--- src/rtl/wb_arbiter.sv ---
`default_nettype none
// ============================================================================
// Module      : wb_arbiter
// Description : Two-source writeback arbiter. Picks at most one of the
//               integer pipe (ip, index 0) or load/store pipe (lsp, index 1)
//               per cycle, registers the accepted writeback and emits
//               one-cycle regfile-write, scoreboard-clear and retire strobes.
//               Contention is resolved round-robin on a 1-bit last-grant.
// Ports       : clk, rst                        - clock, sync active-high reset
//               ip_wb_*  / lsp_wb_*             - per-source request (dst,
//                                                 result, pc, wb_en, valid)
//                                                 and combinational ready
//               rf_wen, rf_wdst, rf_wdata       - regfile write port
//               wb_ix_clear_valid/_dst          - scoreboard clear
//               wb_retire_valid/_pc/_src        - retire report
//               wb_instret                      - retired count (optional)
// Config      : WB_INSTRET_EN - when defined, adds the 64-bit wb_instret
//               counter port; when undefined the port and counter are absent.
// Revision    : 1.0 - initial release
// ============================================================================
module wb_arbiter #(
  parameter int NUM_SRC = 2
) (
  input  logic        clk,
  input  logic        rst,

  input  logic [4:0]  ip_wb_dst,
  input  logic [63:0] ip_wb_result,
  input  logic [63:0] ip_wb_pc,
  input  logic        ip_wb_wb_en,
  input  logic        ip_wb_valid,
  output logic        ip_wb_ready,

  input  logic [4:0]  lsp_wb_dst,
  input  logic [63:0] lsp_wb_result,
  input  logic [63:0] lsp_wb_pc,
  input  logic        lsp_wb_wb_en,
  input  logic        lsp_wb_valid,
  output logic        lsp_wb_ready,

  output logic        rf_wen,
  output logic [4:0]  rf_wdst,
  output logic [63:0] rf_wdata,

  output logic        wb_ix_clear_valid,
  output logic [4:0]  wb_ix_clear_dst,

  output logic        wb_retire_valid,
  output logic [63:0] wb_retire_pc,
  output logic        wb_retire_src
`ifdef WB_INSTRET_EN
  ,
  output logic [63:0] wb_instret
`endif
);

  // Grant index width; the source set is fixed at two so this is one bit.
  localparam int GRANT_W = (NUM_SRC > 1) ? $clog2(NUM_SRC) : 1;
  localparam logic [GRANT_W-1:0] GRANT_IP  = GRANT_W'(0);
  localparam logic [GRANT_W-1:0] GRANT_LSP = GRANT_W'(1);

  // --------------------------------------------------------------------------
  // State
  // --------------------------------------------------------------------------
  logic [GRANT_W-1:0] last_grant_q, last_grant_d;
  logic               wen_q,        wen_d;
  logic               retire_q,     retire_d;
  logic [4:0]         dst_q,        dst_d;
  logic [63:0]        data_q,       data_d;
  logic [63:0]        pc_q,         pc_d;
  logic               src_q,        src_d;

  // --------------------------------------------------------------------------
  // Arbitration. The output stage always drains, so a lone valid source is
  // accepted immediately. With nothing pending, ip is parked ready.
  // --------------------------------------------------------------------------
  always_comb begin
    ip_wb_ready  = 1'b0;
    lsp_wb_ready = 1'b0;
    if (!rst) begin
      if (ip_wb_valid && lsp_wb_valid) begin
        // Contention: grant the source that did not win last time.
        ip_wb_ready  = (last_grant_q == GRANT_LSP);
        lsp_wb_ready = (last_grant_q == GRANT_IP);
      end else if (lsp_wb_valid) begin
        lsp_wb_ready = 1'b1;
      end else begin
        ip_wb_ready  = 1'b1;
      end
    end
  end

  logic        w_ip_xfer;
  logic        w_lsp_xfer;
  logic        w_xfer;
  logic [4:0]  w_dst;
  logic [63:0] w_result;
  logic [63:0] w_pc;
  logic        w_wb_en;

  assign w_ip_xfer  = ip_wb_valid  && ip_wb_ready;
  assign w_lsp_xfer = lsp_wb_valid && lsp_wb_ready;
  assign w_xfer     = w_ip_xfer || w_lsp_xfer;

  // At most one of the two transfers can be active, so select on lsp.
  assign w_dst    = w_lsp_xfer ? lsp_wb_dst    : ip_wb_dst;
  assign w_result = w_lsp_xfer ? lsp_wb_result : ip_wb_result;
  assign w_pc     = w_lsp_xfer ? lsp_wb_pc     : ip_wb_pc;
  assign w_wb_en  = w_lsp_xfer ? lsp_wb_wb_en  : ip_wb_wb_en;

  // --------------------------------------------------------------------------
  // Next state. Strobes are single-cycle pulses; payload registers only move
  // on a transfer and otherwise hold their last value.
  // --------------------------------------------------------------------------
  always_comb begin
    last_grant_d = last_grant_q;
    wen_d        = 1'b0;
    retire_d     = 1'b0;
    dst_d        = dst_q;
    data_d       = data_q;
    pc_d         = pc_q;
    src_d        = src_q;
    if (w_xfer) begin
      last_grant_d = w_lsp_xfer ? GRANT_LSP : GRANT_IP;
      // x0 is hardwired zero: never write it or clear its scoreboard bit.
      wen_d        = w_wb_en && (w_dst != 5'd0);
      retire_d     = 1'b1;
      dst_d        = w_dst;
      data_d       = w_result;
      pc_d         = w_pc;
      src_d        = w_lsp_xfer;
    end
  end

  always_ff @(posedge clk) begin
    if (rst) begin
      // lsp as last winner makes the first contention after reset go to ip.
      last_grant_q <= GRANT_LSP;
      wen_q        <= 1'b0;
      retire_q     <= 1'b0;
      dst_q        <= 5'd0;
      data_q       <= 64'd0;
      pc_q         <= 64'd0;
      src_q        <= 1'b0;
    end else begin
      last_grant_q <= last_grant_d;
      wen_q        <= wen_d;
      retire_q     <= retire_d;
      dst_q        <= dst_d;
      data_q       <= data_d;
      pc_q         <= pc_d;
      src_q        <= src_d;
    end
  end

  assign rf_wen            = wen_q;
  assign rf_wdst           = dst_q;
  assign rf_wdata          = data_q;
  // Scoreboard clear fires on exactly the same condition as the regfile write.
  assign wb_ix_clear_valid = wen_q;
  assign wb_ix_clear_dst   = dst_q;
  assign wb_retire_valid   = retire_q;
  assign wb_retire_pc      = pc_q;
  assign wb_retire_src     = src_q;

`ifdef WB_INSTRET_EN
  // Counts on the transfer edge so the new value lines up with the retire
  // pulse; wraps naturally at 2^64.
  logic [63:0] instret_q;

  always_ff @(posedge clk) begin
    if (rst) begin
      instret_q <= 64'd0;
    end else if (w_xfer) begin
      instret_q <= instret_q + 64'd1;
    end
  end

  assign wb_instret = instret_q;
`endif

endmodule
`default_nettype wire

--- config.mk ---
export PLATFORM = asap7
export DESIGN_NAME = wb_arbiter
export DESIGN_NICKNAME = d
export VERILOG_FILES = /design/src/rtl/wb_arbiter.sv
export SDC_FILE = /design/constraint.sdc
export NUM_CORES = 1
export LEC_CHECK = 0
export BUFFER_PORTS_ARGS = -buffer_cell BUFx2_ASAP7_75t_R
export CAP_MARGIN = 20
export CORE_MARGIN = 1
export CORE_UTILIZATION = 50
export CORNER = WC
export CTS_CLUSTER_DIAMETER = 30
export CTS_CLUSTER_SIZE = 20
export DETAILED_ROUTE_END_ITERATION = 10
export MAX_ROUTING_LAYER = M5
export PLACE_DENSITY = 0.95
export RECOVER_POWER = 50
export SETUP_SLACK_MARGIN = 20.0
export SKIP_CTS_REPAIR_TIMING = 1
export SYNTH_ARGS = -nofsm -noshare
export SYNTH_HDL_FRONTEND = slang
export SYNTH_SLANG_ARGS = --single-unit
--- constraint.sdc ---
# times in ps, capacitances in fF
create_clock -name clk -period 730 [get_ports clk]
set_input_delay 73 -clock clk [delete_from_list [all_inputs] [get_ports clk]]
set_output_delay 73 -clock clk [all_outputs]
set_load 2 [all_outputs]
==> results of run 1 <==
==> state kept, by name, summed over array words and instances (netlist names) <==
| signal | cells |
|---|---|
| last_grant_q | 1 |
| rf_wdata | 64 |
| rf_wdst | 5 |
| rf_wen | 1 |
| wb_retire_pc | 64 |
| wb_retire_src | 1 |
| wb_retire_valid | 1 |
==> area by class of cell <==
class,count,area [µm²]
inverters,140,6.18
multi-input cells,297,37.0
flip-flops and latches,137,39.9
fillers,823,55.4
well taps,98,2.86
clock buffers,23,4.84
repair buffers,423,31.0
clock inverters,8,0.642
==> cell families (layout without fill, tap and decap cells) <==
| logic type | after synthesis | count (layout) | share of synthesized area, % |
|---|---|---|---|
| and+or+nand+nor | 19 | 19 | 1.96 |
| buffers and inverters | 217 | 594 | 15.8 |
| AOI/OAI and AO/OA | 278 | 278 | 38.5 |
| DFF | 137 | 137 | 43.7 |
==> final timing paths <==
check          startpoint           end  depth (start not counted)
max          last_grant_q   ip_wb_ready                          4
min           ip_wb_wb_en        rf_wen                          3
max reg2reg  last_grant_q  rf_wdata[59]                          5
min reg2reg  rf_wdata[48]  rf_wdata[48]                          2
==> through the flow <==
| stage | setup WS [ps] | hold WS (ps) | power (W) | utilization [%] | instance area [µm²] |
|---|---|---|---|---|---|
| floorplan | 395 | 105 | 0.000264 | - | 91.4 |
| CTS | 212 | -2.50 | 0.000476 | 68.8 | 122 |
| finish | 218 | 9.67 | 0.000475 | 68.9 | 123 |
| global placement | 220 | 94.9 | 0.000296 | 65.8 | 117 |
| global route | 197 | 2.22 | 0.000486 | 68.9 | 123 |
| detailed placement | 206 | 95.1 | 0.000297 | 65.8 | 117 |
==> critical path, delay by kind of cell (launching register included) <==
kind                   cells  cell delay, ps
AND/OR/NAND/NOR            1              58
AO/OA/AOI/OAI              1             101
buffers and inverters      2              69
flip-flops                 1              90
==> where the power goes <==
group          switching (W)  internal (W)
sequential        0.00000376      0.000191
clock              0.0000692      0.000113
combinational      0.0000460     0.0000508
==> synth_stat cells, drive strengths merged <==
cell type / number
OA21: 8
DFFHQN: 137
OR3: 2
AND4: 1
BUF: 77
OR5: 1
AO32: 120
AND2: 11
AO21: 17
INV: 140
OR4: 1
AND3: 1
AO22: 133
NAND2: 2
==> layer usage <==
metal	vias to the layer above	wire length (µm)	track usage, %
M7	-	0	-
M6	0	0	-
M5	0	211	6.53
M4	211	459	6.77
M3	928	1180	23.6
M2	4241	863	27.9
M1	3137	-	-
==> impl.org, run 1 <==
** Outcome
- The run finished with clean final reports.

** Setup path
- STA puts the critical path data required time at 657 ps.
- The worst register-to-register path has a setup slack of 282 ps.
- Along the worst path, the maximum fanout reaches 16.
- The largest individual stage delay along the critical path comes from the cell AO21x1.
- For this run, the slowest stage of the critical path takes 101 ps.
- The worst setup path is launched from a flop.
- Crit Path Class :: flop to primary output
- Capturing element type of the critical path :: primary output
- Data on the critical path arrives at its endpoint at 439 ps.
- Walking the worst path, the cells encountered are INVx1, AO21x1, AND2x2, BUFx2.

** Placed design
- Weighted congestion at the end of routability-driven global placement :: 0.705
- After legalization and detailed placement, the total HPWL measured 2050 µm.
- The number of placed instances, taps included, is 1,094.
- Buffers placed on the I/O ports in this run total 415.

** Logic synthesis
- Of the post-synthesis cell area, the dominant cell type holds 43.7%.
- The number of nets in the synthesized netlist is 923.
- For this run, the number of Yosys warnings is 1.
- Yosys cell types :: 21
- Sequential-to-total area share from yosys stat :: 43.7%
- Top area cells in the synthesized netlist :: DFFHQNx1, AO22x2, AO32x1, INVx1, AO22x1
- Post-synthesis cell area :: 91.4 µm²
- Library cell with the largest summed area after synthesis :: DFFHQNx1
- A synthesized cell averages 0.140 µm².
- The synthesized design contains 137 register bits.
- Syn Inst Count :: 651

** Floorplan
- Measured along the x axis, the die boundary spans 15.5 µm.
- Num rows :: 49
- In this run the count of I/O pins placed on the die edge is 416.
- The die covers 241 µm².
- The core region is 178 µm².
- Die Span Y :: 15.5 µm
- For this configuration, the core starts out at a cell density of 51.4%.

** Drt
- The first routing iteration left 251 violations.
- Post-detailed-route count of antenna-violating nets :: 0
- For this block, the via count after detailed routing is 8,517.
- Dividing the detail-routed wire length by the instance count gives 2.41 µm.
- Detail-routed via count per cell :: 7.56
- For this run, the detailed router's first-pass iteration total came to 4.
- After detailed routing, the number of remaining DRC violations is 0.
- Summed over all layers, the routed wires come to 2710 µm.

** Cells and area
- The library cell used most frequently in the layout, excluding fill and tap cells, is BUFx2.
- Growth of design area from synthesis to finish :: 34.0%
- Excluding fillers, the count of instances in the completed layout stands at 1,126.
- The repair_antennas step left the layout with diodes totalling 0.
- Fraction of final layout cells sized beyond drive strength 1 :: 56.1%
- Highest-count cells in the layout ignoring fill and taps :: BUFx2, INVx1, DFFHQNx1, AO32x1, AO22x2
- # nets final :: 1,288

** Global route
- Number of global-route vias before repair :: 7,921
- Overflow left after global routing :: 0
- Entering global routing, the biggest net connects 135 pins.
- Tot GR Track Use :: 17.0%
- The first global-routing pass estimated 4050 µm of wire.

** STA
- Max Freq :: 1950 MHz
- Relative max-transition margin :: 0.0575%
- Fin. max-slew vios :: 0
- The final critical path takes up 70.2% of the cycle.
- Clock skew on the completed layout was measured at 7.43 ps.
- At the pin with the least slew margin, the transition time is 320 ps.
- The smallest clock period supported by the final layout is computed as 512 ps.
- Total Neg Setup Slack :: 0 ps
- RSZ-0062 raised after global routing :: no
- Hold violation total from the final report :: 0
- Setup violations remaining at the end of the flow were counted as 0.

** CTS
- Htree depth :: 4
- TritonCTS clock tree :: built
- For the worst-skew pair, the clock arrives at the later sink with an insertion delay of 120 ps.
- Clk pin slew, worst setup/hold paths :: 22 ps
- Clock sinks :: 137
- The root buffer cell chosen for the clock tree is BUFx4.
- TritonCTS created 17 clock buffers.
- CTS Buffer Depth :: 2

** Pwr
- Total power divided by cell area :: 3880 mW/mm²
- VDD sags by at most 1770 µV.
- Standby leakage power :: 1440 nW

** Job
- The tool flagged a number of max-cap violations equal to 0.

** Hold path
- Hold WC Path Type :: primary input to flop
No activity file was read; power rests on OpenSTA's default activity.
==> inputs of run 2 (changes only) <==
Settings changed: CORE_UTILIZATION 50 to 42, PLACE_DENSITY 0.95 to 0.87.
Clock period 730 ps to 455 ps, I/O delays scaled along.
==> run 2 against run 1 <==
Against the previous run: the run now ends with hold timing unresolved; via count increased by 15%; non-clock buffer count increased by 245; clock-buffer cell count increased by 1; clock power increased by 78%; cell area increased by 16%; critical path type is now flop to flop; largest power group is now the clock network.
==> impl.org, run 2 (synthesis results as in run 1) <==
** Setup path
- CP required :: 553 ps (-104 ps)
- The worst setup path is of the flop to flop kind.
- Endpoint of the most critical register-to-register path :: wb_retire_pc[10]
- The endpoint arrival time on the critical path is 537 ps (+98 ps).
- The largest driver fanout on the critical path came to 60 (+44).
- Number of cells on the worst reg-to-reg path :: 6 (+1)
- The worst setup path is captured at a flop.
- The register-to-register setup slack came to 16 ps (-266 ps).
- The worst setup path is launched from a flop.
- Crit Reg-Reg Startpoint :: last_grant_q

** Floorplan
- The initial cell density of the core was 42.7% (-8.7 points).
- The die boundary width is 16.8 µm (+7.9%).
- Core area :: 214 µm² (+20%)
- The die outline area is 281 µm² (+17%).
- The chip height came to 16.8 µm (+7.9%).
- Num rows :: 54 (+10%)
- Top-level port count :: 416 (unchanged)

** Outcome
- The checks that failed: hold timing.
- The run finished, with violations left.

** Cells and area
- Growth of design area from synthesis to finish :: 55.0%
- Fraction of final layout cells sized beyond drive strength 1 :: 64.7% (+8.5 points)
- Most common library cell in the layout ignoring fill and taps :: BUFx2
- # nets final :: 1,533 (+19%)
- The count of filler cells inserted in the layout came to 833 (+1.2%).
- The end-of-flow core utilization was 66.1% (-2.7 points).
- Highest-count cells in the layout ignoring fill and taps :: BUFx2, INVx1, DFFHQNx1, AO32x1, AO22x2
- Antenna fix cells :: 0 (unchanged)
- The post-route cell area is 142 µm² (+16%).

** Drt
- The routed wire length on M3 came to 1480 µm (+25%).
- The detailed-route via count was 9,799 (+15%).
- The wire length the detailed router placed on M2 was 970 µm (+12%).
- The average via count per standard cell is 7.09 (-6.3%).
- The number of design rule violations left after detail routing came to 0 (unchanged).
- Final wirelength :: 3200 µm (+18%)
- The amount of wire on M4 after detailed routing was 550 µm (+20%).
- Violation count after the first detailed-routing iteration :: 223 (-11%)
- The residual antenna-violating net count after detailed routing came to 0 (unchanged).
- Drt first pass iters :: 4 (unchanged)
- Average wire length per cell after detail routing :: 2.31 µm (-4.0%)

** Pwr
- Internal power component :: 0.000618 W (+74%)
- The combinational fraction of design power came to 23.4% (+2.8 points).
- The portion of total power attributed to the clock network came to 39.0% (+0.7 points).
- Worst vdd rail ir drop :: 2610 µV (+48%)
- The net load switching power was 0.000212 W (+78%).
- Standby leakage power :: 1710 nW (+19%)
- Switching portion of total power :: 25.5% (+0.41 points)
- Proportion of power drawn by flip-flops and latches :: 37.7% (-3.4 points)
- The total power divided by cell area came to 5870 mW/mm² (+51%).

** Job
- The number of maximum-capacitance constraint violations is 0 (unchanged).

** CTS
- CTS Buffer Depth :: 2 (unchanged)
- Clk pin slew, worst setup/hold paths :: 25 ps (+3 ps)
- Htree depth :: 4 (unchanged)
- TritonCTS built the clock tree.
- Clock sinks :: 137 (unchanged)
- The tree is rooted in a BUFx4.
- Skew-Pair Late Insertion Delay :: 121 ps (about the same)
- Total CTS buffers :: 17 (unchanged)

** Global route
- The first-pass GRT wire length came to 4030 µm (-0.35%).
- Number of global-route vias before repair :: 7,972 (+0.64%)
- The aggregate global-route resource usage is 14.6% (-2.5 points).
- The largest net degree at the start of global routing was 75 (-44%).
- The sum of overflow across all layers after global routing came to 0 (unchanged).

** STA
- The worst hold slack is -12.4 ps (-22.1 ps).
- Fin. max-slew vios :: 0 (unchanged)
- The slack of the critical path was 16.3 ps (-201 ps).
- Setup repair after global routing left no endpoint under its margin.
- Derived from the worst setup path, the maximum achievable clock frequency is 2280 MHz.
- Shortest period the worst path allows :: 439 ps
- Relative max-transition margin :: 14.8% (+15 points)
- Final setup violation count :: 0 (unchanged)
- The transition time at the pin with the least slew margin is 273 ps (-47.3 ps).
- Dividing the final minimum period by the clock period gives 96.4%.
- The worst clock skew came to 7.24 ps (-0.182 ps).
- The final hold violation count came to 35 (+35).

** Placed design
- Pre-CTS worst setup slack :: 38.1 ps (-168 ps)
- The sum of net half-perimeters after detailed placement was 2040 µm (-0.55%).
- The final estimated routing congestion in global placement came to 0.695 (-1.5%).
- The placed instance area is 118 µm² (+0.57%).
- The count of input and output buffers was 415 (unchanged).

** Hold path
- For hold timing, the worst endpoint is rf_wdata[29].
- Hold WC Path Type :: primary input to flop
- Worst hold start :: lsp_wb_result[29]
- Hold Path Cell Cnt :: 3 (unchanged)
## run 2: cell count changes in the layout (fill, tap and decap cells not counted), sizes merged
cell | before | now
CKINVDC | 0 | 1
BUF | 446 | 692
INV | 148 | 147
## run 2: layout make-up
class	count	area [µm²]	area share (%)
flip-flops and latches	137	39.9	28.2
clock inverters	8	1.01	0.710
clock buffers	24	5.34	3.77
well taps	108	3.15	2.22
inverters	140	6.18	4.36
repair buffers	668	49.1	34.6
multi-input cells	297	37.0	26.1
## run 2: worst max-delay path by stage
| stage | start | to |
|---|---|---|
| finish | last_grant_q | wb_retire_pc[10] |
| floorplan | last_grant_q | rf_wen |
| detailed placement | last_grant_q | rf_wen |
| global placement | last_grant_q | rf_wen |
| CTS | last_grant_q | ip_wb_ready |
| global route | last_grant_q | wb_retire_pc[10] |
## run 2: routing by layer
| metal | share of wire (%) | track usage (%) |
|---|---|---|
| M2 | 30 | 24.2 |
| M3 | 46 | 19.8 |
| M4 | 17 | 6.76 |
| M5 | 6.1 | 4.88 |
| M6 | 0 | - |
| M7 | 0 | - |
## run 2: power by group through the flow
stage,Sequential [W],Clock [W],Combinational [W]
floorplan,0.000321,0,0.000102
global placement,0.000321,0,0.000154
detailed placement,0.000321,0,0.000155
CTS,0.000313,0.000327,0.000156
global route,0.000314,0.000336,0.000201
finish,0.000313,0.000324,0.000194
## run 2: critical path: stages, from the launching register on
cell and delay, ps:
DFFHQNx1 87, INVx1 33, OA21x2 41, BUFx3 87
AO32x1 76, BUFx2 30, AO22x1 33
## run 2: through the flow
step           TNS [ps]  total power, W  cells
2_1_floorplan         0        0.000423    651
3_3_place_gp          0        0.000475   1107
3_5_place_dp          0        0.000476   1107
4_1_cts           -46.5        0.000796   1139
5_1_grt               0        0.000851   1382
6_report              0        0.000831   1382
==> inputs of run 3 (changes only) <==
Settings changed: CORE_UTILIZATION 42 to 46, PLACE_DENSITY 0.87 to 0.9.
Clock period 455 ps to 440 ps, I/O delays scaled along.
==> run 3 against run 2 <==
Against the previous run: the run still ends with hold timing unresolved; first-iteration DRC count increased by 5.8%; non-clock buffer count shrank 11; via count is 0.94% higher; critical endpoint is now rf_wdata[3].
==> impl.org, run 3 (synthesis results as in run 1) <==
** Setup path
- Slowest cell on crit path :: DFFHQNx1
- Worst Setup Start Kind :: flop
- The setup path with the least slack is of type flop to flop.
- STA classifies the critical path endpoint as a flop.
- Walking the worst path, the cells encountered are INVx1, NAND2x1, BUFx6f, AO32x1, BUFx2, AO22x2.
- The largest driver fanout on the critical path was 88 (+47%).
- The stage delay of the slowest cell on the critical path was 89 ps (+3 ps).
- Cell family with most CP delay :: buffers and inverters
- The register-to-register setup slack is 20 ps (+4 ps).
- The count of buffering cells on the critical path with inverters included is 3 (unchanged).
- Arrival @ worst endpoint :: 515 ps (-22 ps)
- CP required :: 535 ps (-18 ps)

** CTS
- The number of sinks driven by the clock tree is 137 (unchanged).
- Total CTS buffers :: 17 (unchanged)
- The clock-pin slew on the worst setup and hold paths came to 23 ps (about the same).
- Skew-Pair Late Insertion Delay :: 121 ps (about the same)
- The number of buffers on the longest clock path was 2 (unchanged).
- Htree depth :: 4 (unchanged)
- Clock root buffer :: BUFx4
- TritonCTS clock tree :: built

** Drt
- DR vias :: 9,891 (+0.94%)
- M4 wire length :: 523 µm (-4.9%)
- Length of routed M3 wiring :: 1520 µm (+2.6%)
- The DRC violation total after the first TritonRoute iteration is 236 (+5.8%).
- DR DRC count :: 0 (unchanged)
- WL M2 :: 1020 µm (+5.6%)
- The first-pass detailed-route iteration total came to 3 (-1).
- The residual antenna-violating net count after detailed routing was 0 (unchanged).
- The final routed wirelength across all metal layers came to 3280 µm (+2.5%).
- The detail-routed net length per standard cell came to 2.40 µm (+3.9%).
- The average via count per standard cell came to 7.25 (+2.3%).

** Cells and area
- The count of filler cells inserted in the layout was 717 (-14%).
- Fraction of final layout cells sized beyond drive strength 1 :: 64.3% (-0.34 points)
- Highest-count cells in the layout ignoring fill and taps :: BUFx2, INVx1, DFFHQNx1, AO32x1, AO22x2
- Leaving out fill and tap cells, the most frequent cell in the layout is BUFx2.
- Antenna fix cells :: 0 (unchanged)
- Post-route non-filler standard cell count :: 1,364 (-1.3%)
- The layout net count was 1,522 (-0.72%).
- Relative to the synthesized area, the layout overhead comes to 54.6%.

** Placed design
- The sum of net half-perimeters after detailed placement came to 2010 µm (-1.1%).
- The total placed cells including tap cells was 1,102 (-0.45%).
- Pre-CTS worst setup slack :: 71.7 ps (+33.6 ps)
- Weighted congestion at the end of routability-driven global placement :: 0.712 (+2.5%)
- Port buffer count :: 415 (unchanged)

** Outcome
- Violated checks :: hold timing
- The run finished, with violations left.

** STA
- The transition time at the pin with the least slew margin is 309 ps (+36.8 ps).
- The time the worst path needs with I/O delays and setup came to 420 ps (-18.8 ps).
- The final max-slew violation count is 0 (unchanged).
- Tightest hold margin :: -17.0 ps (-4.61 ps)
- The worst clock skew is 7.35 ps (+0.104 ps).
- Hold violation total from the final report :: 24 (-31%)
- Part of the cycle the worst path needs :: 95.4% (-0.99 points)
- RSZ-0062 raised after global routing :: no
- Max Freq :: 2380 MHz (+4.5%)
- Final setup violation count :: 0 (unchanged)
- The headroom to the max-slew limit came to 3.34% (-11 points).
- The slack of the critical path came to 20.1 ps (+3.81 ps).

** Floorplan
- Num rows :: 51 (-5.6%)
- The die boundary width is 16.1 µm (-3.9%).
- The die outline area was 259 µm² (-7.7%).
- Die Span Y :: 16.1 µm (-3.9%)
- Top-level port count :: 416 (unchanged)
- Core area :: 193 µm² (-9.7%)
- Initial Util :: 47.3% (+4.6 points)

** Global route
- The number of global-route vias before repair came to 8,011 (+0.49%).
- The largest net degree at the start of global routing is 89 (+19%).
- Tot GR Track Use :: 15.6% (+1.1 points)
- Overflow left after global routing :: 0 (unchanged)
- The first-pass GRT wire length was 4000 µm (-0.69%).

** Pwr
- The leakage component of the power came to 1720 nW (+0.70%).
- Total power divided by cell area :: 6370 mW/mm² (+8.5%)
- The maximum VDD drop was 3160 µV (+21%).

** Job
- Maximum capacitance violations :: 0 (unchanged)

** Hold path
- Hold WC Path Type :: primary input to flop
## run 3: cell type report
type | instances | area [µm²] | share of cell area (%)
clock inverters | 6 | 0.627 | 0.444
clock buffers | 25 | 6.27 | 4.44
repair buffers | 657 | 48.2 | 34.1
flip-flops and latches | 137 | 39.9 | 28.3
inverters | 140 | 6.18 | 4.38
multi-input cells | 297 | 37.0 | 26.2
well taps | 102 | 2.97 | 2.11
## run 3: final timing paths
kind,depth (start not counted),startpoint,end
setup / recovery,6,last_grant_q,rf_wdata[3]
hold / removal,3,ip_wb_pc[48],wb_retire_pc[48]
setup reg to reg,6,last_grant_q,rf_wdata[3]
hold reg to reg,2,wb_retire_pc[54],wb_retire_pc[54]
## run 3: metal layers
metal | share of wire [%] | global-route usage [%]
M2 | 31 | 26.0
M3 | 46 | 20.9
M4 | 16 | 6.88
M5 | 6.4 | 5.75
M6 | 0 | -
M7 | 0 | -
## run 3: worst register-to-register path: stages (launching register included)
cell      delay (ps)
DFFHQNx1          89
INVx1             30
NAND2x1           33
BUFx6f            63
AO32x1           113
BUFx2             31
AO22x2            35
## run 3: stage by stage
stage	total power [W]	util, %	TNS (ps)	instance area (µm²)
final	0.000900	73.1	0	141
after detailed placement	0.000493	60.8	0	118
after global placement	0.000491	60.8	0	118
after floorplan	0.000437	-	0	91.4
after CTS	0.000860	64.4	-49.9	124
after global routing	0.000917	73.1	0	141
## run 3: power breakdown
| group | internal (W) | switching (W) |
|---|---|---|
| clock network | 0.000248 | 0.000126 |
| registers | 0.000317 | 0.00000670 |
| logic | 0.000111 | 0.0000893 |
